$ cat src/rtl/cache_mem_pkg.sv
// Shared types and constants for the cache-to-memory arbiter and its burst adaptor.
package cache_mem_pkg;

    localparam int LINE_WIDTH_DEF = 256;
    localparam int BEAT_WIDTH_DEF = 64;
    localparam int ADDR_WIDTH_DEF = 32;
    localparam int BEATS          = LINE_WIDTH_DEF / BEAT_WIDTH_DEF;
    localparam int OFFSET_BITS    = 5;
    localparam int CNT_WIDTH      = $clog2(BEATS);

    typedef enum logic [1:0] {
        IDLE  = 2'd0,
        BURST = 2'd1,
        DONE  = 2'd2
    } arb_state_t;

    typedef enum logic {
        ICACHE = 1'b0,
        DCACHE = 1'b1
    } owner_t;

    // On a tie the side that was not served last wins.
    function automatic owner_t pick_winner(input logic i_req, input logic d_req,
                                           input owner_t last_grant);
        owner_t w;
        if (i_req && d_req) begin
            w = (last_grant == ICACHE) ? DCACHE : ICACHE;
        end else if (d_req) begin
            w = DCACHE;
        end else begin
            w = ICACHE;
        end
        return w;
    endfunction

endpackage

$ cat src/rtl/cache_mem_arbiter_checker.sv
// Protocol checks on the cache side and the grant/response outputs of the arbiter.
module cache_mem_arbiter_checker (
    input logic clk,
    input logic rst,
    input logic dcache_pmem_read,
    input logic dcache_pmem_write,
    input logic grant_i,
    input logic grant_d,
    input logic icache_pmem_resp,
    input logic dcache_pmem_resp
);

    // A simultaneous dcache read and write is illegal; the arbiter serves it as a write.
    a_dcache_rw_exclusive: assert property (@(posedge clk) disable iff (!rst)
        !(dcache_pmem_read && dcache_pmem_write));

    a_grant_onehot: assert property (@(posedge clk) disable iff (!rst)
        !(grant_i && grant_d));

    a_resp_exclusive: assert property (@(posedge clk) disable iff (!rst)
        !(icache_pmem_resp && dcache_pmem_resp));

endmodule

$ cat src/rtl/line_burst_adaptor.sv
// Serialises one cache line into memory beats: beat counter, read-line assembly,
// write-beat selection and the end-of-burst pulse.
module line_burst_adaptor
    import cache_mem_pkg::*;
#(
    parameter int LINE_WIDTH = LINE_WIDTH_DEF,
    parameter int BEAT_WIDTH = BEAT_WIDTH_DEF
) (
    input  logic                  clk,
    input  logic                  rst,
    input  logic                  start,
    input  logic                  start_write,
    input  logic [LINE_WIDTH-1:0] start_line,
    input  logic                  active,
    input  logic                  mem_resp,
    input  logic [BEAT_WIDTH-1:0] mem_rdata,
    output logic [LINE_WIDTH-1:0] line_next,
    output logic [BEAT_WIDTH-1:0] mem_wdata,
    output logic                  burst_done
);

    localparam logic [CNT_WIDTH-1:0] LAST_BEAT = CNT_WIDTH'(BEATS - 1);
    localparam logic [CNT_WIDTH-1:0] CNT_ONE   = CNT_WIDTH'(1);

    logic [CNT_WIDTH-1:0]  cnt_r;
    logic                  write_r;
    logic [LINE_WIDTH-1:0] line_r;
    logic                  beat_s;
    logic [BEAT_WIDTH-1:0] wbeat_nxt_s;

    assign beat_s     = active && mem_resp;
    assign burst_done = beat_s && (cnt_r == LAST_BEAT);

    // Line as it will look after this cycle's read beat lands.
    always_comb begin
        line_next = line_r;
        if (beat_s && !write_r) begin
            line_next[BEAT_WIDTH*int'(cnt_r) +: BEAT_WIDTH] = mem_rdata;
        end else begin
            line_next = line_r;
        end
    end

    // Next write beat to present once the current one is accepted.
    always_comb begin
        wbeat_nxt_s = {BEAT_WIDTH{1'b0}};
        if (cnt_r == LAST_BEAT) begin
            wbeat_nxt_s = {BEAT_WIDTH{1'b0}};
        end else begin
            wbeat_nxt_s = line_r[BEAT_WIDTH*(int'(cnt_r) + 1) +: BEAT_WIDTH];
        end
    end

    // Counter, line buffer and write-beat register.
    always_ff @(posedge clk or negedge rst) begin
        if (!rst) begin
            cnt_r     <= {CNT_WIDTH{1'b0}};
            write_r   <= 1'b0;
            line_r    <= {LINE_WIDTH{1'b0}};
            mem_wdata <= {BEAT_WIDTH{1'b0}};
        end else if (start) begin
            cnt_r     <= {CNT_WIDTH{1'b0}};
            write_r   <= start_write;
            line_r    <= start_write ? start_line : {LINE_WIDTH{1'b0}};
            mem_wdata <= start_write ? start_line[BEAT_WIDTH-1:0] : {BEAT_WIDTH{1'b0}};
        end else if (beat_s) begin
            cnt_r     <= cnt_r + CNT_ONE;
            line_r    <= line_next;
            mem_wdata <= write_r ? wbeat_nxt_s : {BEAT_WIDTH{1'b0}};
        end
    end

endmodule

$ cat src/rtl/cache_mem_arbiter.sv
// Arbitrates icache/dcache line requests onto one burst memory port and returns
// assembled lines with a one-cycle completion pulse to the granted cache.
module cache_mem_arbiter
    import cache_mem_pkg::*;
#(
    parameter int LINE_WIDTH = LINE_WIDTH_DEF,
    parameter int BEAT_WIDTH = BEAT_WIDTH_DEF,
    parameter int ADDR_WIDTH = ADDR_WIDTH_DEF
) (
    input  logic                  clk,
    input  logic                  rst,
    input  logic                  icache_pmem_read,
    input  logic [ADDR_WIDTH-1:0] icache_pmem_address,
    output logic [LINE_WIDTH-1:0] icache_pmem_rdata,
    output logic                  icache_pmem_resp,
    input  logic                  dcache_pmem_read,
    input  logic                  dcache_pmem_write,
    input  logic [ADDR_WIDTH-1:0] dcache_pmem_address,
    input  logic [LINE_WIDTH-1:0] dcache_pmem_wdata,
    output logic [LINE_WIDTH-1:0] dcache_pmem_rdata,
    output logic                  dcache_pmem_resp,
    output logic                  mem_read,
    output logic                  mem_write,
    output logic [ADDR_WIDTH-1:0] mem_address,
    output logic [BEAT_WIDTH-1:0] mem_wdata,
    input  logic [BEAT_WIDTH-1:0] mem_rdata,
    input  logic                  mem_resp,
    output logic                  arb_busy,
    output logic                  grant_i,
    output logic                  grant_d
);

    localparam logic [ADDR_WIDTH-1:0] ALIGN_MASK =
        {{(ADDR_WIDTH-OFFSET_BITS){1'b1}}, {OFFSET_BITS{1'b0}}};

    arb_state_t            state_r, state_nxt_s;
    owner_t                owner_r, last_grant_r, win_s;
    logic                  write_r;
    logic                  i_req_s, d_req_s, grant_s, win_write_s, burst_done_s;
    logic [ADDR_WIDTH-1:0] win_addr_s;
    logic [LINE_WIDTH-1:0] line_next_s;

    logic                  mem_read_nxt_s, mem_write_nxt_s;
    logic [ADDR_WIDTH-1:0] mem_address_nxt_s;
    logic                  grant_i_nxt_s, grant_d_nxt_s, busy_nxt_s;
    logic                  iresp_nxt_s, dresp_nxt_s;
    logic [LINE_WIDTH-1:0] irdata_nxt_s, drdata_nxt_s;

    assign i_req_s     = icache_pmem_read;
    assign d_req_s     = dcache_pmem_read || dcache_pmem_write;
    assign grant_s     = (state_r == IDLE) && (i_req_s || d_req_s);
    assign win_s       = pick_winner(i_req_s, d_req_s, last_grant_r);
    assign win_write_s = (win_s == DCACHE) && dcache_pmem_write;
    assign win_addr_s  = ((win_s == DCACHE) ? dcache_pmem_address : icache_pmem_address)
                         & ALIGN_MASK;

    line_burst_adaptor #(
        .LINE_WIDTH (LINE_WIDTH),
        .BEAT_WIDTH (BEAT_WIDTH)
    ) u_adaptor (
        .clk         (clk),
        .rst         (rst),
        .start       (grant_s),
        .start_write (win_write_s),
        .start_line  (dcache_pmem_wdata),
        .active      (state_r == BURST),
        .mem_resp    (mem_resp),
        .mem_rdata   (mem_rdata),
        .line_next   (line_next_s),
        .mem_wdata   (mem_wdata),
        .burst_done  (burst_done_s)
    );

    cache_mem_arbiter_checker u_checker (
        .clk               (clk),
        .rst               (rst),
        .dcache_pmem_read  (dcache_pmem_read),
        .dcache_pmem_write (dcache_pmem_write),
        .grant_i           (grant_i),
        .grant_d           (grant_d),
        .icache_pmem_resp  (icache_pmem_resp),
        .dcache_pmem_resp  (dcache_pmem_resp)
    );

    // State and registered-output update.
    always_ff @(posedge clk or negedge rst) begin
        if (!rst) begin
            state_r           <= IDLE;
            mem_read          <= 1'b0;
            mem_write         <= 1'b0;
            mem_address       <= {ADDR_WIDTH{1'b0}};
            grant_i           <= 1'b0;
            grant_d           <= 1'b0;
            arb_busy          <= 1'b0;
            icache_pmem_resp  <= 1'b0;
            dcache_pmem_resp  <= 1'b0;
            icache_pmem_rdata <= {LINE_WIDTH{1'b0}};
            dcache_pmem_rdata <= {LINE_WIDTH{1'b0}};
        end else begin
            state_r           <= state_nxt_s;
            mem_read          <= mem_read_nxt_s;
            mem_write         <= mem_write_nxt_s;
            mem_address       <= mem_address_nxt_s;
            grant_i           <= grant_i_nxt_s;
            grant_d           <= grant_d_nxt_s;
            arb_busy          <= busy_nxt_s;
            icache_pmem_resp  <= iresp_nxt_s;
            dcache_pmem_resp  <= dresp_nxt_s;
            icache_pmem_rdata <= irdata_nxt_s;
            dcache_pmem_rdata <= drdata_nxt_s;
        end
    end

    // Burst ownership and fairness history.
    always_ff @(posedge clk or negedge rst) begin
        if (!rst) begin
            owner_r      <= ICACHE;
            write_r      <= 1'b0;
            last_grant_r <= ICACHE;
        end else if (grant_s) begin
            owner_r <= win_s;
            write_r <= win_write_s;
        end else if (burst_done_s) begin
            last_grant_r <= owner_r;
        end
    end

    // Next-state logic.
    always_comb begin
        state_nxt_s = state_r;
        case (state_r)
            IDLE:    state_nxt_s = grant_s ? BURST : IDLE;
            BURST:   state_nxt_s = burst_done_s ? DONE : BURST;
            DONE:    state_nxt_s = IDLE;
            default: state_nxt_s = IDLE;
        endcase
    end

    // Next values for the registered outputs.
    always_comb begin
        mem_read_nxt_s    = mem_read;
        mem_write_nxt_s   = mem_write;
        mem_address_nxt_s = mem_address;
        grant_i_nxt_s     = grant_i;
        grant_d_nxt_s     = grant_d;
        busy_nxt_s        = arb_busy;
        iresp_nxt_s       = 1'b0;
        dresp_nxt_s       = 1'b0;
        irdata_nxt_s      = icache_pmem_rdata;
        drdata_nxt_s      = dcache_pmem_rdata;
        case (state_r)
            IDLE: begin
                if (grant_s) begin
                    mem_read_nxt_s    = !win_write_s;
                    mem_write_nxt_s   = win_write_s;
                    mem_address_nxt_s = win_addr_s;
                    grant_i_nxt_s     = (win_s == ICACHE);
                    grant_d_nxt_s     = (win_s == DCACHE);
                    busy_nxt_s        = 1'b1;
                end else begin
                    mem_read_nxt_s  = 1'b0;
                    mem_write_nxt_s = 1'b0;
                    grant_i_nxt_s   = 1'b0;
                    grant_d_nxt_s   = 1'b0;
                    busy_nxt_s      = 1'b0;
                end
            end
            BURST: begin
                if (burst_done_s) begin
                    mem_read_nxt_s  = 1'b0;
                    mem_write_nxt_s = 1'b0;
                    if (owner_r == ICACHE) begin
                        iresp_nxt_s  = 1'b1;
                        irdata_nxt_s = line_next_s;
                    end else begin
                        dresp_nxt_s  = 1'b1;
                        drdata_nxt_s = write_r ? dcache_pmem_rdata : line_next_s;
                    end
                end else begin
                    busy_nxt_s = 1'b1;
                end
            end
            DONE: begin
                mem_read_nxt_s  = 1'b0;
                mem_write_nxt_s = 1'b0;
                grant_i_nxt_s   = 1'b0;
                grant_d_nxt_s   = 1'b0;
                busy_nxt_s      = 1'b0;
            end
            default: begin
                mem_read_nxt_s  = 1'b0;
                mem_write_nxt_s = 1'b0;
                grant_i_nxt_s   = 1'b0;
                grant_d_nxt_s   = 1'b0;
                busy_nxt_s      = 1'b0;
            end
        endcase
    end

endmodule

$ cat config.mk
export PLATFORM = asap7
export DESIGN_NAME = cache_mem_arbiter
export DESIGN_NICKNAME = d
export VERILOG_FILES = /design/src/rtl/cache_mem_pkg.sv /design/src/rtl/cache_mem_arbiter_checker.sv /design/src/rtl/line_burst_adaptor.sv /design/src/rtl/cache_mem_arbiter.sv
export SDC_FILE = /design/constraint.sdc
export NUM_CORES = 1
export LEC_CHECK = 0
export ABC_AREA = 1
export BUFFER_PORTS_ARGS = -buffer_cell BUFx4_ASAP7_75t_R
export CORE_MARGIN = 0.5
export CORE_UTILIZATION = 57
export CORNER = BC
export CTS_CLUSTER_DIAMETER = 10
export DETAILED_ROUTE_END_ITERATION = 16
export PLACE_DENSITY = 0.83
export SLEW_MARGIN = 5
export SYNTH_ARGS = -nofsm -noshare
export SYNTH_HDL_FRONTEND = slang
export SYNTH_SLANG_ARGS = --single-unit
$ cat constraint.sdc
# times in ps, capacitances in fF
create_clock -name clk -period 280 [get_ports clk]
set_input_delay 0 -clock clk [delete_from_list [all_inputs] [get_ports clk]]
set_output_delay 0 -clock clk [all_outputs]
set_load 1 [all_outputs]
# Word level (Yosys, flattened, before mapping)
# Index checks and enable logic that the tools add are counted.
dict set report word_totals {
  ff_bits 873
  inputBits 390
}
dict set report classes {
  n_addsub 3
  n_eq_ne 4
  shift 3
  n_mux 37
  bitwise 4
  reduce_logical 16
}
# op n
set op_table {}
lappend op_table {{2-to-1 mux 256 bit} 4}
lappend op_table {{2-to-1 mux 64 bit} 5}
lappend op_table {{bitwise mux 256 bit} 1}
lappend op_table {{variable shift 64 x 33 -> 256 bit (first input constant)} 1}
lappend op_table {{variable part select 256 x 32 -> 64 bit} 1}
lappend op_table {{variable part select 64 x 33 -> 256 bit} 1}
lappend op_table {{negation 8 -> 33 bit} 1}
lappend op_table {{2-to-1 mux 32 bit} 1}
lappend op_table {{2-to-1 mux 1 bit} 17}
lappend op_table {{case mux 1 bit (2 select lines)} 5}
lappend op_table {{logical AND 1 bit} 6}
lappend op_table {{2-to-1 mux 2 bit} 3}
lappend op_table {{inequality test 2 bit (second input constant)} 2}
lappend op_table {{inverter 1 bit} 4}
lappend op_table {{case mux 2 bit (2 select lines)} 1}
lappend op_table {{AND reduction 2 bit} 2}
lappend op_table {{AND reduction 4 bit} 1}
lappend op_table {{adder 2 x 1 -> 3 bit (second input constant)} 1}
lappend op_table {{AND reduction 3 bit} 1}
lappend op_table {{adder 2 x 1 -> 2 bit (second input constant)} 1}
lappend op_table {{equality test 2 x 1 -> 1 bit (second input constant)} 1}
lappend op_table {{equality test 2 bit (second input constant)} 1}
lappend op_table {{zero test 1 bit} 2}
lappend op_table {{zero test 2 bit} 1}
lappend op_table {{other kinds (2)} 3}

# Logic depth before layout (Yosys ltp)
# Gate-level depths: netlist of the first run.
dict set report logic_depth {
  word_depth 7
  mapped_depth 9
}

# Hierarchy
# A second synthesis of the first run with hierarchy kept.
dict set report hier_totals {
  hier_cells 5808
  hier_area_um2 798.036
}
# mod instances cells_per_inst area_each_um2 seq_area_each_um2
set by_module_without_submodules {}
lappend by_module_without_submodules {cache_mem_arbiter 1 2996 430.270 208.873}
lappend by_module_without_submodules {line_burst_adaptor 1 2812 367.766 122.443}

# Worst setup path after synthesis of the first run
# Ideal clock, no wire load.
dict set report synth_path {
  path_type {reg-to-reg}
  startpoint {register state_r[0]}
  endpoint {register u_adaptor.mem_wdata[14]}
  t_arrival_ps 204.5
  slack_ps 60.5
  stages_incl_launch_ff 10
  n_path_buf 3
  period_less_slack_ps 219.5
  path_cell_list {DFFASRHQNx1 -> NAND2x1 -> INVx1 -> NAND2x1 -> BUFx2 -> AND2x2 -> BUFx2 -> BUFx2 -> NOR2x1 -> AOI21x1}
}
dict set report synth_via {
  elab_chain_len 3
}
# item line
set synth_lines {}
lappend synth_lines {{start: declaration} cache_mem_arbiter.sv:36} ;# arb_state_t state_r, state_nxt_s;
lappend synth_lines {{start signal: assignment} cache_mem_arbiter.sv:100} ;# state_r <= state_nxt_s;
lappend synth_lines {{equality test 2 x 1 -> 1 bit / zero test 2 bit (equally long branches)} {cache_mem_arbiter.sv:66, cache_mem_arbiter.sv:51}}
lappend synth_lines {{logical AND 1 bit, on equally long branches} {line_burst_adaptor.sv:31, cache_mem_arbiter.sv:51}}
lappend synth_lines {{nonzero test 2 bit (no line) / 2-to-1 mux 64 bit (equally long branches)} --}
lappend synth_lines {{end signal: assignment} line_burst_adaptor.sv:60} ;# mem_wdata <= {BEAT_WIDTH{1'b0}};
lappend synth_lines {{end signal: assignment} line_burst_adaptor.sv:65} ;# mem_wdata <= start_write ? start_line[BEAT_WIDTH-1:0] : {BEAT_WIDTH{1'b0}};
lappend synth_lines {{end signal: assignment} line_burst_adaptor.sv:69} ;# mem_wdata <= write_r ? wbeat_nxt_s : {BEAT_WIDTH{1'b0}};
lappend synth_lines {{end: declaration} line_burst_adaptor.sv:18} ;# output logic [BEAT_WIDTH-1:0] mem_wdata,
# Parallel ways exist; a longest one is shown, timed or not.
# A chain may end at the register's enable or synchronous reset.

# Final worst setup path of the first run
dict set report layout_path {
  startpoint {register u_adaptor.cnt_r[0]}
  endpoint {register u_adaptor.line_r[175]}
}
dict set report layout_via {
  elab_chain_len 6
}
# item line
set layout_lines {}
lappend layout_lines {{start: declaration} line_burst_adaptor.sv:25} ;# logic [CNT_WIDTH-1:0] cnt_r;
lappend layout_lines {{start signal: assignment} line_burst_adaptor.sv:57} ;# cnt_r <= {CNT_WIDTH{1'b0}};
lappend layout_lines {{start signal: assignment} line_burst_adaptor.sv:62} ;# cnt_r <= {CNT_WIDTH{1'b0}};
lappend layout_lines {{start signal: assignment} line_burst_adaptor.sv:67} ;# cnt_r <= cnt_r + CNT_ONE;
lappend layout_lines {{negation 8 -> 33 bit (*)} line_burst_adaptor.sv:38} ;# line_next[BEAT_WIDTH*int'(cnt_r) +: BEAT_WIDTH] = mem_rdata;
lappend layout_lines {{variable part select 64 x 33 -> 256 bit / variable shift 64 x 33 -> 256 bit (equally long branches)} line_burst_adaptor.sv:38}
lappend layout_lines {{bitwise mux 256 bit (*)} line_burst_adaptor.sv:38}
lappend layout_lines {{2-to-1 mux 256 bit (*)} line_burst_adaptor.sv:37} ;# if (beat_s && !write_r) begin
lappend layout_lines {{2-to-1 mux 256 bit (*)} line_burst_adaptor.sv:66} ;# end else if (beat_s) begin
lappend layout_lines {{2-to-1 mux 256 bit (*)} line_burst_adaptor.sv:61} ;# end else if (start) begin
lappend layout_lines {{end signal: assignment} line_burst_adaptor.sv:59} ;# line_r <= {LINE_WIDTH{1'b0}};
lappend layout_lines {{end signal: assignment} line_burst_adaptor.sv:64} ;# line_r <= start_write ? start_line : {LINE_WIDTH{1'b0}};
lappend layout_lines {{end signal: assignment} line_burst_adaptor.sv:68} ;# line_r <= line_next;
lappend layout_lines {{end: declaration} line_burst_adaptor.sv:27} ;# logic [LINE_WIDTH-1:0] line_r;
# Every way passes the cells marked *; elsewhere a longest branch is shown, timed or not. The select of a mux whose other input is x is not followed.

==> implementation parameters, run 1 <==
Parameter                              Value

Floorplan
  Die footprint ... around 1300 um2
  I/O pin total ... 1005
  Number of placement rows ... ~130
  Core Footprint ... roughly 1300 um2
  Die Span X ... ~36 um
  Vert. Die Dim ... ~36 um
  Initial Utilization ... 0.5715

Pwr
  Cell area power density ... 29990 nW/um2
  Design Power ... roughly 0.031 W
  Largest vdd supply drop ... roughly 0.014 V
  Leak pwr ... about 540 nW

Logic synthesis
  Number of unique standard cell types used by synthesis ... 20
  Register bit total from synthesis ... between 800 and 900
  Sequential element share of the synthesized area ... 0.4628
  Cell type with the largest total area after synthesis ... DFFASRHQNx1
  Netlist area before placement ... 715.0 um2
  Avg Cell Area, Syn ... roughly 0.14 um2
  Dominant cells by area after synthesis ... DFFASRHQNx1 (46%), AOI21x1 (11%), OAI21x1 (9.4%)
  Post-synthesis cell count ... 5067
  Number of synthesis warnings ... 1
  Post-synth top area share ... 0.4628

Timing
  Headroom to the max-slew limit ... 0.05868
  Final number of hold-violating endpoints ... 0
  Worst Max-Slew Pin Slew ... between 300 and 400 ps
  Post-layout minimum cycle time ... slightly above 300 ps
  Final worst-path cycle share ... 1.096
  Max-slew violation count ... 0
  Final worst slack ... -26.76 ps
  Final-report setup violation count ... 62
  Maximum clock frequency ... 3.260 GHz
  Aggregate negative setup slack ... -385.7 ps
  Clock Skews ... just under 10 ps
  Unrepaired setup endpoints after global routing ... true

Placed design
  Detailed-placement wirelength estimate ... 15790 um
  Weighted congestion reported at the end of routability-driven placement ... around 0.63
  Post-placement worst setup slack ... approximately 23 ps
  Number of placed instances, taps included ... a little over 7k
  Area of placed instances ... around 860 um2
  Port Buf Inserts ... around 990

Worst setup path
  Data required time of the critical path ... roughly 340 ps
  Critical Path Sink ... u_adaptor.line_r[175]$_DFFE_PN0P_
  Crit path largest cell delay ... about 51 ps
  R2R setup slack ... -27 ps
  Crit path arrival time ... approximately 370 ps
  Number of cells on the worst reg-to-reg path ... 8
  CP max-delay cell ... NAND3x1
  Sort of element at the end of the critical path ... flip-flop
  Worst-path cell chain ... BUFx3 -> INVx1 -> NOR2x2 -> BUFx6f -> NAND3x1 -> NAND2x1 -> OAI21x1 -> BUFx2
  Startpoint type of the worst setup path ... flip-flop
  Worst r2r src ... u_adaptor.cnt_r[0]$_DFFE_PN0P_
  Reg-to-Reg End ... u_adaptor.line_r[175]$_DFFE_PN0P_
  Worst-path maximum fanout ... 32
  Class of the most critical setup path ... reg -> reg
  Worst setup path startpoint ... u_adaptor.cnt_r[0]$_DFFE_PN0P_

Clocking
  Number of H-tree levels ... 2
  Clock-pin slew on the worst setup and hold paths ... approximately 15 ps
  CTS Sinks ... a little under 900
  Largest buffer count on any clock path ... 3
  Insertion delay to the later sink of the worst-skew pair ... 86 ps
  TritonCTS buffer count ... between 40 and 50
  Clock tree from TritonCTS ... built
  Root Buffer ... BUFx8

Routing
  Per-cell routed wire length ... approximately 3 um
  Vias per std cell ... approximately 7.7
  DRC violation count after routing ... 0
  Initial drt markers ... 2002
  Post-route antenna net violation count ... 0
  Number of search-and-repair iterations in the first detailed-routing pass ... 5
  Vias after detailed routing ... around 73k
  Routed wire length ... slightly below 30000 um

Global route
  GRT Util Overall ... 0.2049
  Largest net degree at the start of global routing ... ~90
  Global-route wire length before repair ... around 34000 um
  Total overflow reported by the global router ... 0
  Vias in the first global route ... between 50k and 60k

Layout
  Post-route cell area ... approximately 1000 um2
  Area of all sequential standard cells ... 330.9 um2
  Most common cell after layout, fill and taps aside ... BUFx2
  Commonest cells after routing, fill and taps aside ... BUFx2 (2235), BUFx4 (988), INVx1 (877), DFFASRHQNx1 (873), TIEHIx1 (873)
  Fraction of layout cells with a size suffix above 1 ... 0.3931
  Number of fill cells in the layout ... approximately 3.7k
  Final #Nets ... ~9.5k
  Multi-input logic area ... 319.9 um2
  Finished Layout Cells ... about 9.5k
  Layout area overhead ... 46.74%
  # diodes ... 0

Hold path
  Type of the worst min-delay path ... in -> async

Job
  Max-cap check violation count ... 0

Outcome
  Violations in the final reports ... negative setup slack
  Outcome ... finished, violations left
-- Yosys cell counts (all sizes together) --
library cell	count
AND2	4
AND3	67
AO21	11
AO22	64
AOI21	704
AOI22	28
BUF	370
DFFASRHQN	873
INV	883
NAND2	763
NAND3	259
NOR2	462
OA21	1
OAI21	576
TIEHI	1
TIELO	1
-- metal layers --
metal	track usage	up-vias	wire [um]
M1	-	22950	-
M2	0.4461	37240	6615
M3	0.4255	10510	14340
M4	0.07434	1853	5615
M5	0.06268	28	2410
M6	0.0009544	6	25
M7	0	-	16
-- where the power goes --
group          leakage, nW  total (W)  switching [W]  internal, W
combinational          419     0.0186         0.0108      0.00782
sequential            99.4    0.00918        0.00129      0.00789
clock                 19.2    0.00370        0.00186      0.00184
total                  538     0.0315         0.0139       0.0176
-- metrics by stage --
| stage | utilization | hold slack [ps] |
|---|---|---|
| 3_3_place_gp | 0.6903 | 1.273 |
| 2_1_floorplan | - | -16.90 |
| 3_5_place_dp | 0.6903 | 2.512 |
| 5_1_grt | 0.8387 | -3.477 |
| 4_1_cts | 0.7926 | -71.15 |
| 6_report | 0.8387 | 1.291 |
-- worst max-delay path: cells and delay by family (launching register included) --
family          cells  cell delay [ps]
simple gates        3               96
buf+inv             4               80
flops               1               47
compound gates      1               13
-- worst min-delay path by stage --
stage / from / cells after the start / endpoint / slack (ps)
2_1_floorplan: rst / 0 / arb_busy$_DFFE_PN0P_ / -17
3_3_place_gp: rst / 1 / dcache_pmem_rdata[54]$_DFFE_PN0P_ / 1
3_5_place_dp: rst / 1 / dcache_pmem_rdata[54]$_DFFE_PN0P_ / 3
4_1_cts: icache_pmem_address[26] / 3 / mem_address[26]$_DFFE_PN0P_ / -71
5_1_grt: rst / 5 / dcache_pmem_rdata[238]$_DFFE_PN0P_ / -3
6_report: rst / 5 / dcache_pmem_rdata[244]$_DFFE_PN0P_ / 1
-- state kept, by name (all words and copies together) (netlist names) --
name and cells:
owner_r 1, grant_i 1, dcache_pmem_resp 1, arb_busy 1, mem_write 1, mem_read 1
u_adaptor.cnt_r 2, state_r 2, u_adaptor.write_r 1, grant_d 1, mem_address 27, last_grant_r 1
u_adaptor.mem_wdata 64, icache_pmem_rdata 256, u_adaptor.line_r 256, dcache_pmem_rdata 256, icache_pmem_resp 1
-- kinds of logic (layout without fill, tap and decap cells) --
| group | Yosys count | count (layout) | synth area share |
|---|---|---|---|
| other cells | 2 | 878 | 0.0001223 |
| buf+inv | 1253 | 4439 | 0.09227 |
| flops | 873 | 873 | 0.4628 |
| compound gates | 1384 | 1384 | 0.2278 |
| simple gates | 1555 | 1555 | 0.2170 |
-- timing repair --
action / in CTS / in global routing
hold endpoints to repair: 1689 / 433
setup buffers: 6 / 5
hold buffers: 1448 / 783
gates resized for setup: 8 / 2
gates cloned: 1 / 0
pin swaps: 3 / 2
endpoints found under the setup margin: 16 / 53
-- final cells by class --
class,count,area share
Tie cell,878,0.03660
Clock inverter,21,0.002710
Timing Repair Buffer,3470,0.2774
Clock buffer,65,0.01690
Inverter,883,0.03698
Sequential cell,873,0.3154
Multi-Input combinational cell,2939,0.3049
Tap cell,328,0.009116
No activity file was read; power rests on OpenSTA's default activity.
==> run 2: changes to the inputs <==
--- a/config.mk
+++ b/config.mk
@@ -5,10 +5,9 @@
 export SDC_FILE = /design/constraint.sdc
 export NUM_CORES = 1
 export LEC_CHECK = 0
-export ABC_AREA = 1
 export BUFFER_PORTS_ARGS = -buffer_cell BUFx4_ASAP7_75t_R
 export CORE_MARGIN = 0.5
-export CORE_UTILIZATION = 57
+export CORE_UTILIZATION = 56
 export CORNER = BC
 export CTS_CLUSTER_DIAMETER = 10
 export DETAILED_ROUTE_END_ITERATION = 16
==> run 2 against run 1 <==
The flow finishes with violations (negative hold slack, max-slew violations, negative setup slack). Wire length increased by 2.6%. Via count increased by 0.90%. Cell count decreased by 9.7%. Die area decreased by 10%. Register-to-register slack got worse by 5 ps. Synthesized area decreased by 12%. First-iteration DRC count increased by 64%.
==> implementation parameters, run 2 <==
Parameter                              Value

Outcome
  Outcome ... finished, violations left (unchanged)
  Violations in the final reports ... negative hold slack, max-slew violations, negative setup slack (was negative setup slack)

Worst setup path
  R2R setup slack ... -31 ps (was -27 ps)
  Crit path arrival time ... 373 ps (was 369 ps)
  Reg-to-Reg End ... icache_pmem_rdata[249]$_DFFE_PN0P_ (was u_adaptor.line_r[175]$_DFFE_PN0P_)
  Sort of element at the end of the critical path ... flip-flop (unchanged)
  Class of the most critical setup path ... reg -> reg (unchanged)
  Worst-path maximum fanout ... 64 (was 32)
  Data required time of the critical path ... 341 ps (was 343 ps)
  Worst r2r src ... state_r[1]$_DFF_PN0_ (was u_adaptor.cnt_r[0]$_DFFE_PN0P_)
  Number of cells on the worst reg-to-reg path ... 9 (was 8)
  Startpoint type of the worst setup path ... flip-flop (unchanged)

Routing
  Vias per std cell ... 8.571 (was 7.675)
  Vias after detailed routing ... 73.23k (was 72.58k)
  Initial drt markers ... 3282 (was 2002)
  Routed wire length ... 29770 um (was 29020 um)
  DRC violation count after routing ... 0 (unchanged)
  Number of search-and-repair iterations in the first detailed-routing pass ... 8 (was 5)
  Per-cell routed wire length ... 3.484 um (was 3.069 um)
  Post-route antenna net violation count ... 0 (unchanged)

Layout
  Layout area overhead ... 50.18% (was 46.74%)
  Multi-input logic area ... 228.8 um2 (was 319.9 um2)
  Number of fill cells in the layout ... 2895 (was 3710)
  Finished Layout Cells ... 8544 (was 9457)
  Commonest cells after routing, fill and taps aside ... BUFx2 (2212), BUFx4 (989), INVx1 (932), DFFASRHQNx1 (873), TIEHIx1 (873) (was BUFx2 (2235), BUFx4 (988), INVx1 (877), DFFASRHQNx1 (873), TIEHIx1 (873))
  Area of all sequential standard cells ... 330.9 um2 (unchanged)
  Most common cell after layout, fill and taps aside ... BUFx2 (unchanged)
  Final core utilization ... 0.8437 (was 0.8387)
  Final #Nets ... 8592 (was 9482)
  # diodes ... 0 (unchanged)
  Fraction of layout cells with a size suffix above 1 ... 0.5116 (was 0.3931)
  Biggest regs ... dcache_pmem_rdata: 256 flops, icache_pmem_rdata: 256 flops, u_adaptor.line_r: 256 flops (unchanged)
  Post-route cell area ... 945.8 um2 (was 1049 um2)

Clocking
  Insertion delay to the later sink of the worst-skew pair ... 83 ps (was 86 ps)
  TritonCTS buffer count ... 45 (was 47)
  CTS Sinks ... 873 (unchanged)
  Clock-pin slew on the worst setup and hold paths ... 16 ps (was 15 ps)
  Root Buffer ... BUFx8 (unchanged)
  Clock tree from TritonCTS ... built (unchanged)
  Largest buffer count on any clock path ... 3 (unchanged)
  Number of H-tree levels ... 2 (unchanged)

Logic synthesis
  Number of synthesis warnings ... 1 (unchanged)
  Avg Cell Area, Syn ... 0.1456 um2 (was 0.1411 um2)
  Dominant cells by area after synthesis ... DFFASRHQNx1 (53%), AO21x1 (6.9%), INVx1 (6.5%) (was DFFASRHQNx1 (46%), AOI21x1 (11%), OAI21x1 (9.4%))
  Most frequent cell after synthesis ... INVx1 (unchanged)
  Ys async rst share ... 1.000 (unchanged)
  Post-synth top area share ... 0.5255 (was 0.4628)
  Number of unique standard cell types used by synthesis ... 33 (was 20)
  Register bit total from synthesis ... 873 (unchanged)
  Sequential element share of the synthesized area ... 0.5255 (was 0.4628)
  Top cells by count, synth ... INVx1 (935), DFFASRHQNx1 (873), AO21x1 (497), BUFx2 (359), OA21x2 (324) (was INVx1 (883), DFFASRHQNx1 (873), NAND2x1 (762), AOI21x1 (704), OAI21x1 (576))
  Netlist area before placement ... 629.8 um2 (was 715.0 um2)
  Post-synthesis cell count ... 4325 (was 5067)
  Cell type with the largest total area after synthesis ... DFFASRHQNx1 (unchanged)
  Most common flop cell mapped by yosys ... DFFASRHQNx1 (unchanged)

Global route
  Global-route wire length before repair ... 33400 um (was 33520 um)
  GRT Util Overall ... 0.2287 (was 0.2049)
  Vias in the first global route ... 55.08k (was 57.43k)
  Total overflow reported by the global router ... 0 (unchanged)
  Largest net degree at the start of global routing ... 131 (was 91)

Timing
  Post-layout minimum cycle time ... 311.5 ps (was 306.8 ps)
  Tightest hold margin ... -4.030 ps (was 1.291 ps)
  Worst Max-Slew Pin Slew ... 336.8 ps (was 301.2 ps)
  Final-report setup violation count ... 92 (was 62)
  Final worst-path cycle share ... 1.112 (was 1.096)
  Maximum clock frequency ... 3.211 GHz (was 3.260 GHz)
  Clock Skews ... 9.326 ps (was 9.687 ps)
  Headroom to the max-slew limit ... -0.05252 (was 0.05868)
  Final number of hold-violating endpoints ... 2 (was 0)
  Max-slew violation count ... 25 (was 0)
  Final worst slack ... -31.45 ps (was -26.76 ps)

Pwr
  Comb power frac ... 0.544 (was 0.591)
  Relative contribution of sequential cells to total power ... 0.335 (was 0.292)
  Cell area power density ... 29950 nW/um2 (was 29990 nW/um2)
  Internal ... 0.01744 W (was 0.01755 W)
  Switching Share ... 0.3843 (was 0.4421)
  Clock power share ... 0.122 (was 0.118)
  Largest vdd supply drop ... 0.01847 V (was 0.01401 V)
  Leak pwr ... 490.6 nW (was 537.9 nW)
  Power spent charging and discharging nets ... 0.01088 W (was 0.01391 W)

Placed design
  Post-placement worst setup slack ... 8.962 ps (was 23.37 ps)
  Area of placed instances ... 765.1 um2 (was 863.6 um2)
  Detailed-placement wirelength estimate ... 14260 um (was 15790 um)
  Number of placed instances, taps included ... 6251 (was 7128)
  Weighted congestion reported at the end of routability-driven placement ... 0.6303 (was 0.6255)
  Port Buf Inserts ... 989 (unchanged)

Floorplan
  Number of placement rows ... 124 (was 131)
  Die Span X ... 34.53 um (was 36.42 um)
  I/O pin total ... 1005 (unchanged)
  Core Footprint ... 1121 um2 (was 1251 um2)
  Die footprint ... 1193 um2 (was 1326 um2)
  Initial Utilization ... 0.5618 (was 0.5715)
  Vert. Die Dim ... 34.53 um (was 36.42 um)

Hold path
  Type of the worst min-delay path ... in -> async (unchanged)

Job
  Max-cap check violation count ... 0 (unchanged)
==> run 2: cell types whose count changed in the layout (fill, tap and decap cells not counted), moves of 78 or more <==
cell	before	now
NAND2x1	760	195
NOR2x1	453	66
OA211x2	0	128
AO21x1	11	496
NAND3x1	249	0
BUFx3	166	88
AOI21x1	704	256
OAI21x1	576	3
OA21x2	1	324
AO32x1	0	128
AO222x2	0	219
==> run 2: layout make-up <==
class                   instances  area share
tie cells                     878     0.04061
flip-flops and latches        873      0.3499
clock inverters                15    0.001835
repair buffers               3344      0.2953
multi-input cells            2122      0.2419
well taps                     311    0.009589
clock buffers                  63     0.01727
inverters                     938     0.04355
==> run 2: cell families after synthesis <==
logic type             Yosys count  synth area share
buffers and inverters         1328            0.1120
and+or+nand+nor                544           0.08064
other                            2         0.0001389
DFF                            873            0.5255
AOI/OAI and AO/OA             1578            0.2817
==> run 2: what timing repair did <==
action / CTS / global route
setup endpoints to repair: 0 / 125
gates resized for setup: 0 / 13
hold buffers: 1267 / 937
setup buffers: 0 / 9
endpoints found under the hold margin: 1378 / 317
==> run 2: worst max path at each step <==
stage,cells past startpoint,from,endpoint
final,9,state_r[1]$_DFF_PN0_,icache_pmem_rdata[249]$_DFFE_PN0P_
after global routing,9,state_r[1]$_DFF_PN0_,icache_pmem_rdata[249]$_DFFE_PN0P_
after CTS,8,state_r[1]$_DFF_PN0_,icache_pmem_rdata[248]$_DFFE_PN0P_
after detailed placement,8,state_r[1]$_DFF_PN0_,icache_pmem_rdata[248]$_DFFE_PN0P_
after global placement,8,state_r[1]$_DFF_PN0_,icache_pmem_rdata[248]$_DFFE_PN0P_
after floorplan,9,state_r[1]$_DFF_PN0_,icache_pmem_rdata[225]$_DFFE_PN0P_
==> run 2: power by group through the flow <==
stage / combinational [W] / sequential [W] / clock (W)
global placement: 0.0129 / 0.00928 / 0
global route: 0.0155 / 0.00949 / 0.00348
floorplan: 0.00871 / 0.00906 / 0
finish: 0.0154 / 0.00948 / 0.00345
CTS: 0.0138 / 0.00921 / 0.00331
detailed placement: 0.0130 / 0.00931 / 0
==> run 2: per-stage QoR <==
stage,hold WS [ps],power (W),TNS [ps]
after floorplan,-16.90,0.01777,0
after global placement,2.336,0.02213,0
after detailed placement,1.476,0.02228,0
after CTS,-63.77,0.02633,0
after global routing,-0.3693,0.02845,-506.3
final,-4.030,0.02832,-675.1
==> run 2: routing by layer <==
layer / up-vias / track usage / wire, um
M1: 21570 / - / -
M2: 35070 / 0.4736 / 5870
M3: 13410 / 0.4710 / 14170
M4: 3016 / 0.09917 / 6559
M5: 166 / 0.08515 / 3050
M6: 2 / 0.0008020 / 113
M7: - / 0.0005122 / 10
==> run 2: worst max-delay path: stages, from the launching register on <==
cell         delay, ps
DFFASRHQNx1         50
BUFx3               21
NAND3x2              9
OR3x2               29
INVx4               15
NAND2x2             10
BUFx6f              25
OA211x2             53
BUFx2               16
AOI21x1              8
==> run 3: changes to the inputs <==
--- a/config.mk
+++ b/config.mk
@@ -6,7 +6,7 @@
 export NUM_CORES = 1
 export LEC_CHECK = 0
 export BUFFER_PORTS_ARGS = -buffer_cell BUFx4_ASAP7_75t_R
-export CORE_MARGIN = 0.5
+export CORE_MARGIN = 2
 export CORE_UTILIZATION = 56
 export CORNER = BC
 export CTS_CLUSTER_DIAMETER = 10
==> run 3 against run 2 <==
The run ends with negative setup slack unresolved. Via count up 2.5%. Combinational power about the same. Sequential share of layout area decreased by 0.32 points. Wire length grew 8.7%. Fmax hardly changed. Non-clock buffer count rose by 91. Clock skew down 0.22 ps. Cell count up 1.1%. Clock-buffer cell count up 6. Sequential power up 0.5%. Highest routed layer unchanged.
==> implementation parameters, run 3 (synthesis results as in run 2) <==
Parameter                              Value

Outcome
  Outcome ... finished, violations left (unchanged)
  Violations in the final reports ... negative setup slack (was negative hold slack, max-slew violations, negative setup slack)

Layout
  Layout area overhead ... 51.55% (was 50.18%)
  Biggest regs ... dcache_pmem_rdata: 256 flops, icache_pmem_rdata: 256 flops, u_adaptor.line_r: 256 flops (unchanged)
  Final #Nets ... 8684 (was 8592)
  Fraction of layout cells with a size suffix above 1 ... 0.5170 (was 0.5116)
  Commonest cells after routing, fill and taps aside ... BUFx2 (2288), BUFx4 (988), INVx1 (932), DFFASRHQNx1 (873), TIEHIx1 (873) (was BUFx2 (2212), BUFx4 (989), INVx1 (932), DFFASRHQNx1 (873), TIEHIx1 (873))
  Number of fill cells in the layout ... 2619 (was 2895)
  Post-route cell area ... 954.4 um2 (was 945.8 um2)
  # diodes ... 0 (unchanged)
  Most common cell after layout, fill and taps aside ... BUFx2 (unchanged)
  Finished Layout Cells ... 8635 (was 8544)

Pwr
  Switching Share ... 0.3877 (was 0.3843)
  Cell area power density ... 30180 nW/um2 (was 29950 nW/um2)
  Internal ... 0.01763 W (was 0.01744 W)
  Comb power frac ... 0.542 (was 0.544)
  Clock power share ... 0.127 (was 0.122)
  Relative contribution of sequential cells to total power ... 0.331 (was 0.335)
  Leak pwr ... 496.5 nW (was 490.6 nW)
  Power spent charging and discharging nets ... 0.01117 W (was 0.01088 W)
  Largest vdd supply drop ... 0.01705 V (was 0.01847 V)

Routing
  DRC violation count after routing ... 0 (unchanged)
  Routed wire length ... 32370 um (was 29770 um)
  Vias after detailed routing ... 75.09k (was 73.23k)
  Number of search-and-repair iterations in the first detailed-routing pass ... 6 (was 8)
  Initial drt markers ... 3411 (was 3282)
  Vias per std cell ... 8.695 (was 8.571)
  Post-route antenna net violation count ... 0 (unchanged)
  Per-cell routed wire length ... 3.749 um (was 3.484 um)

Worst setup path
  Worst-path cell chain ... NAND3x2 -> OR3x2 -> INVx5 -> BUFx3 -> BUFx12f -> AO21x1 -> OA211x2 -> BUFx2 -> AOI21x1 (was BUFx3 -> NAND3x2 -> OR3x2 -> INVx4 -> NAND2x2 -> BUFx6f -> OA211x2 -> BUFx2 -> AOI21x1)
  Startpoint type of the worst setup path ... flip-flop (unchanged)
  Class of the most critical setup path ... reg -> reg (unchanged)
  Data required time of the critical path ... 343 ps (was 341 ps)
  Family with the most delay on the worst path ... compound AO/OA/AOI/OAI gates (was buffers and inverters)
  Worst-path maximum fanout ... 59 (was 64)
  CP max-delay cell ... DFFASRHQNx1 (was OA211x2)
  Sort of element at the end of the critical path ... flip-flop (unchanged)
  Crit path largest cell delay ... 60 ps (was 53 ps)
  Count of buffer and inverter cells on the critical path ... 4 (unchanged)
  Crit path arrival time ... 375 ps (was 373 ps)

Timing
  Unrepaired setup endpoints after global routing ... true
  Final number of hold-violating endpoints ... 0 (was 2)
  Clock Skews ... 9.108 ps (was 9.326 ps)
  Maximum clock frequency ... 3.209 GHz (was 3.211 GHz)
  Final worst slack ... -31.60 ps (was -31.45 ps)
  Max-slew violation count ... 0 (was 25)
  Headroom to the max-slew limit ... 0.1866 (was -0.05252)
  Aggregate negative setup slack ... -584.7 ps (was -675.1 ps)
  Tightest hold margin ... 3.515 ps (was -4.030 ps)
  Post-layout minimum cycle time ... 311.6 ps (was 311.5 ps)
  Final worst-path cycle share ... 1.113 (was 1.112)
  Worst Max-Slew Pin Slew ... 260.3 ps (was 336.8 ps)
  Final-report setup violation count ... 77 (was 92)

Placed design
  Port Buf Inserts ... 989 (unchanged)
  Weighted congestion reported at the end of routability-driven placement ... 0.6394 (was 0.6303)
  Area of placed instances ... 766.6 um2 (was 765.1 um2)
  Detailed-placement wirelength estimate ... 16140 um (was 14260 um)
  Number of placed instances, taps included ... 6263 (was 6251)

Clocking
  Root Buffer ... BUFx8 (unchanged)
  Clock-pin slew on the worst setup and hold paths ... 17 ps (was 16 ps)
  Clock tree from TritonCTS ... built (unchanged)
  CTS Sinks ... 873 (unchanged)
  Number of H-tree levels ... 2 (unchanged)
  Insertion delay to the later sink of the worst-skew pair ... 82 ps (was 83 ps)
  TritonCTS buffer count ... 46 (was 45)
  Largest buffer count on any clock path ... 3 (unchanged)

Job
  Max-cap check violation count ... 0 (unchanged)

Floorplan
  Die footprint ... 1409 um2 (was 1193 um2)
  Number of placement rows ... 123 (was 124)
  Vert. Die Dim ... 37.53 um (was 34.53 um)
  Initial Utilization ... 0.5664 (was 0.5618)
  I/O pin total ... 1005 (unchanged)
  Core Footprint ... 1112 um2 (was 1121 um2)
  Die Span X ... 37.53 um (was 34.53 um)

Global route
  Vias in the first global route ... 54.72k (was 55.08k)
  GRT Util Overall ... 0.2060 (was 0.2287)
  Global-route wire length before repair ... 35530 um (was 33400 um)
  Largest net degree at the start of global routing ... 131 (unchanged)
  Total overflow reported by the global router ... 0 (unchanged)

Hold path
  Type of the worst min-delay path ... in -> reg (was in -> async)
-- run 3: stage by stage --
step,setup slack (ps),utilization,power [W]
final,-31.60,0.8583,0.02880
after floorplan,51.99,-,0.01777
after global placement,22.81,0.6894,0.02231
after detailed placement,15.06,0.6894,0.02247
after CTS,2.970,0.7910,0.02673
after global routing,-25.60,0.8583,0.02890
-- run 3: path summary, 6_finish.rpt --
kind | start | to | slack (ps) | cells past startpoint
hold / removal | dcache_pmem_wdata[135] | u_adaptor.line_r[135]$_DFFE_PN0P_ | 4 | 7
max in group asynchronous | rst | dcache_pmem_rdata[218]$_DFFE_PN0P_ | 59 | 9
min in group asynchronous | rst | u_adaptor.line_r[164]$_DFFE_PN0P_ | 8 | 7
setup reg to reg | state_r[1]$_DFF_PN0_ | icache_pmem_rdata[219]$_DFFE_PN0P_ | -32 | 9
hold reg to reg | icache_pmem_rdata[237]$_DFFE_PN0P_ | icache_pmem_rdata[237]$_DFFE_PN0P_ | 40 | 1
setup / recovery | state_r[1]$_DFF_PN0_ | icache_pmem_rdata[219]$_DFFE_PN0P_ | -32 | 9
-- run 3: final cells by class --
class	count	area (um2)	area share
Multi-Input combinational cell	2122	228.6	0.2395
Inverter	938	41.19	0.04316
Clock buffer	69	18.33	0.01920
Tap cell	308	8.981	0.009411
Clock inverter	12	1.735	0.001818
Sequential cell	873	330.9	0.3468
Timing Repair Buffer	3435	286.2	0.2999
Tie cell	878	38.40	0.04024
-- run 3: worst reg2reg max path: stages (launching register included) --
cell and delay (ps):
DFFASRHQNx1 60, NAND3x2 25, OR3x2 21, INVx5 12, BUFx3 20, BUFx12f 15, AO21x1 91, OA211x2 26
BUFx2 15, AOI21x1 8
-- run 3: per-layer routing --
layer,global-route usage,vias to the layer above,routed length (um)
M1,-,21760,-
M3,0.4182,14180,14940
M2,0.4112,35590,6289
M4,0.1128,3255,7643
M7,0.001933,-,27
M5,0.07328,278,3288
M6,0.001606,22,178
-- run 3: power groups by stage --
stage               logic [W]  clock network (W)  registers, W
floorplan             0.00871                  0       0.00906
global placement       0.0130                  0       0.00927
detailed placement     0.0132                  0       0.00930
CTS                    0.0140            0.00353       0.00920
global route           0.0157            0.00369       0.00953
finish                 0.0156            0.00366       0.00953
-- run 3: what timing repair did --
| action | in CTS | in global routing |
|---|---|---|
| hold buffers | 1272 | 1012 |
| setup buffers | 0 | 6 |
| endpoints found under the hold margin | 1214 | 309 |
| endpoints found under the setup margin | 0 | 70 |
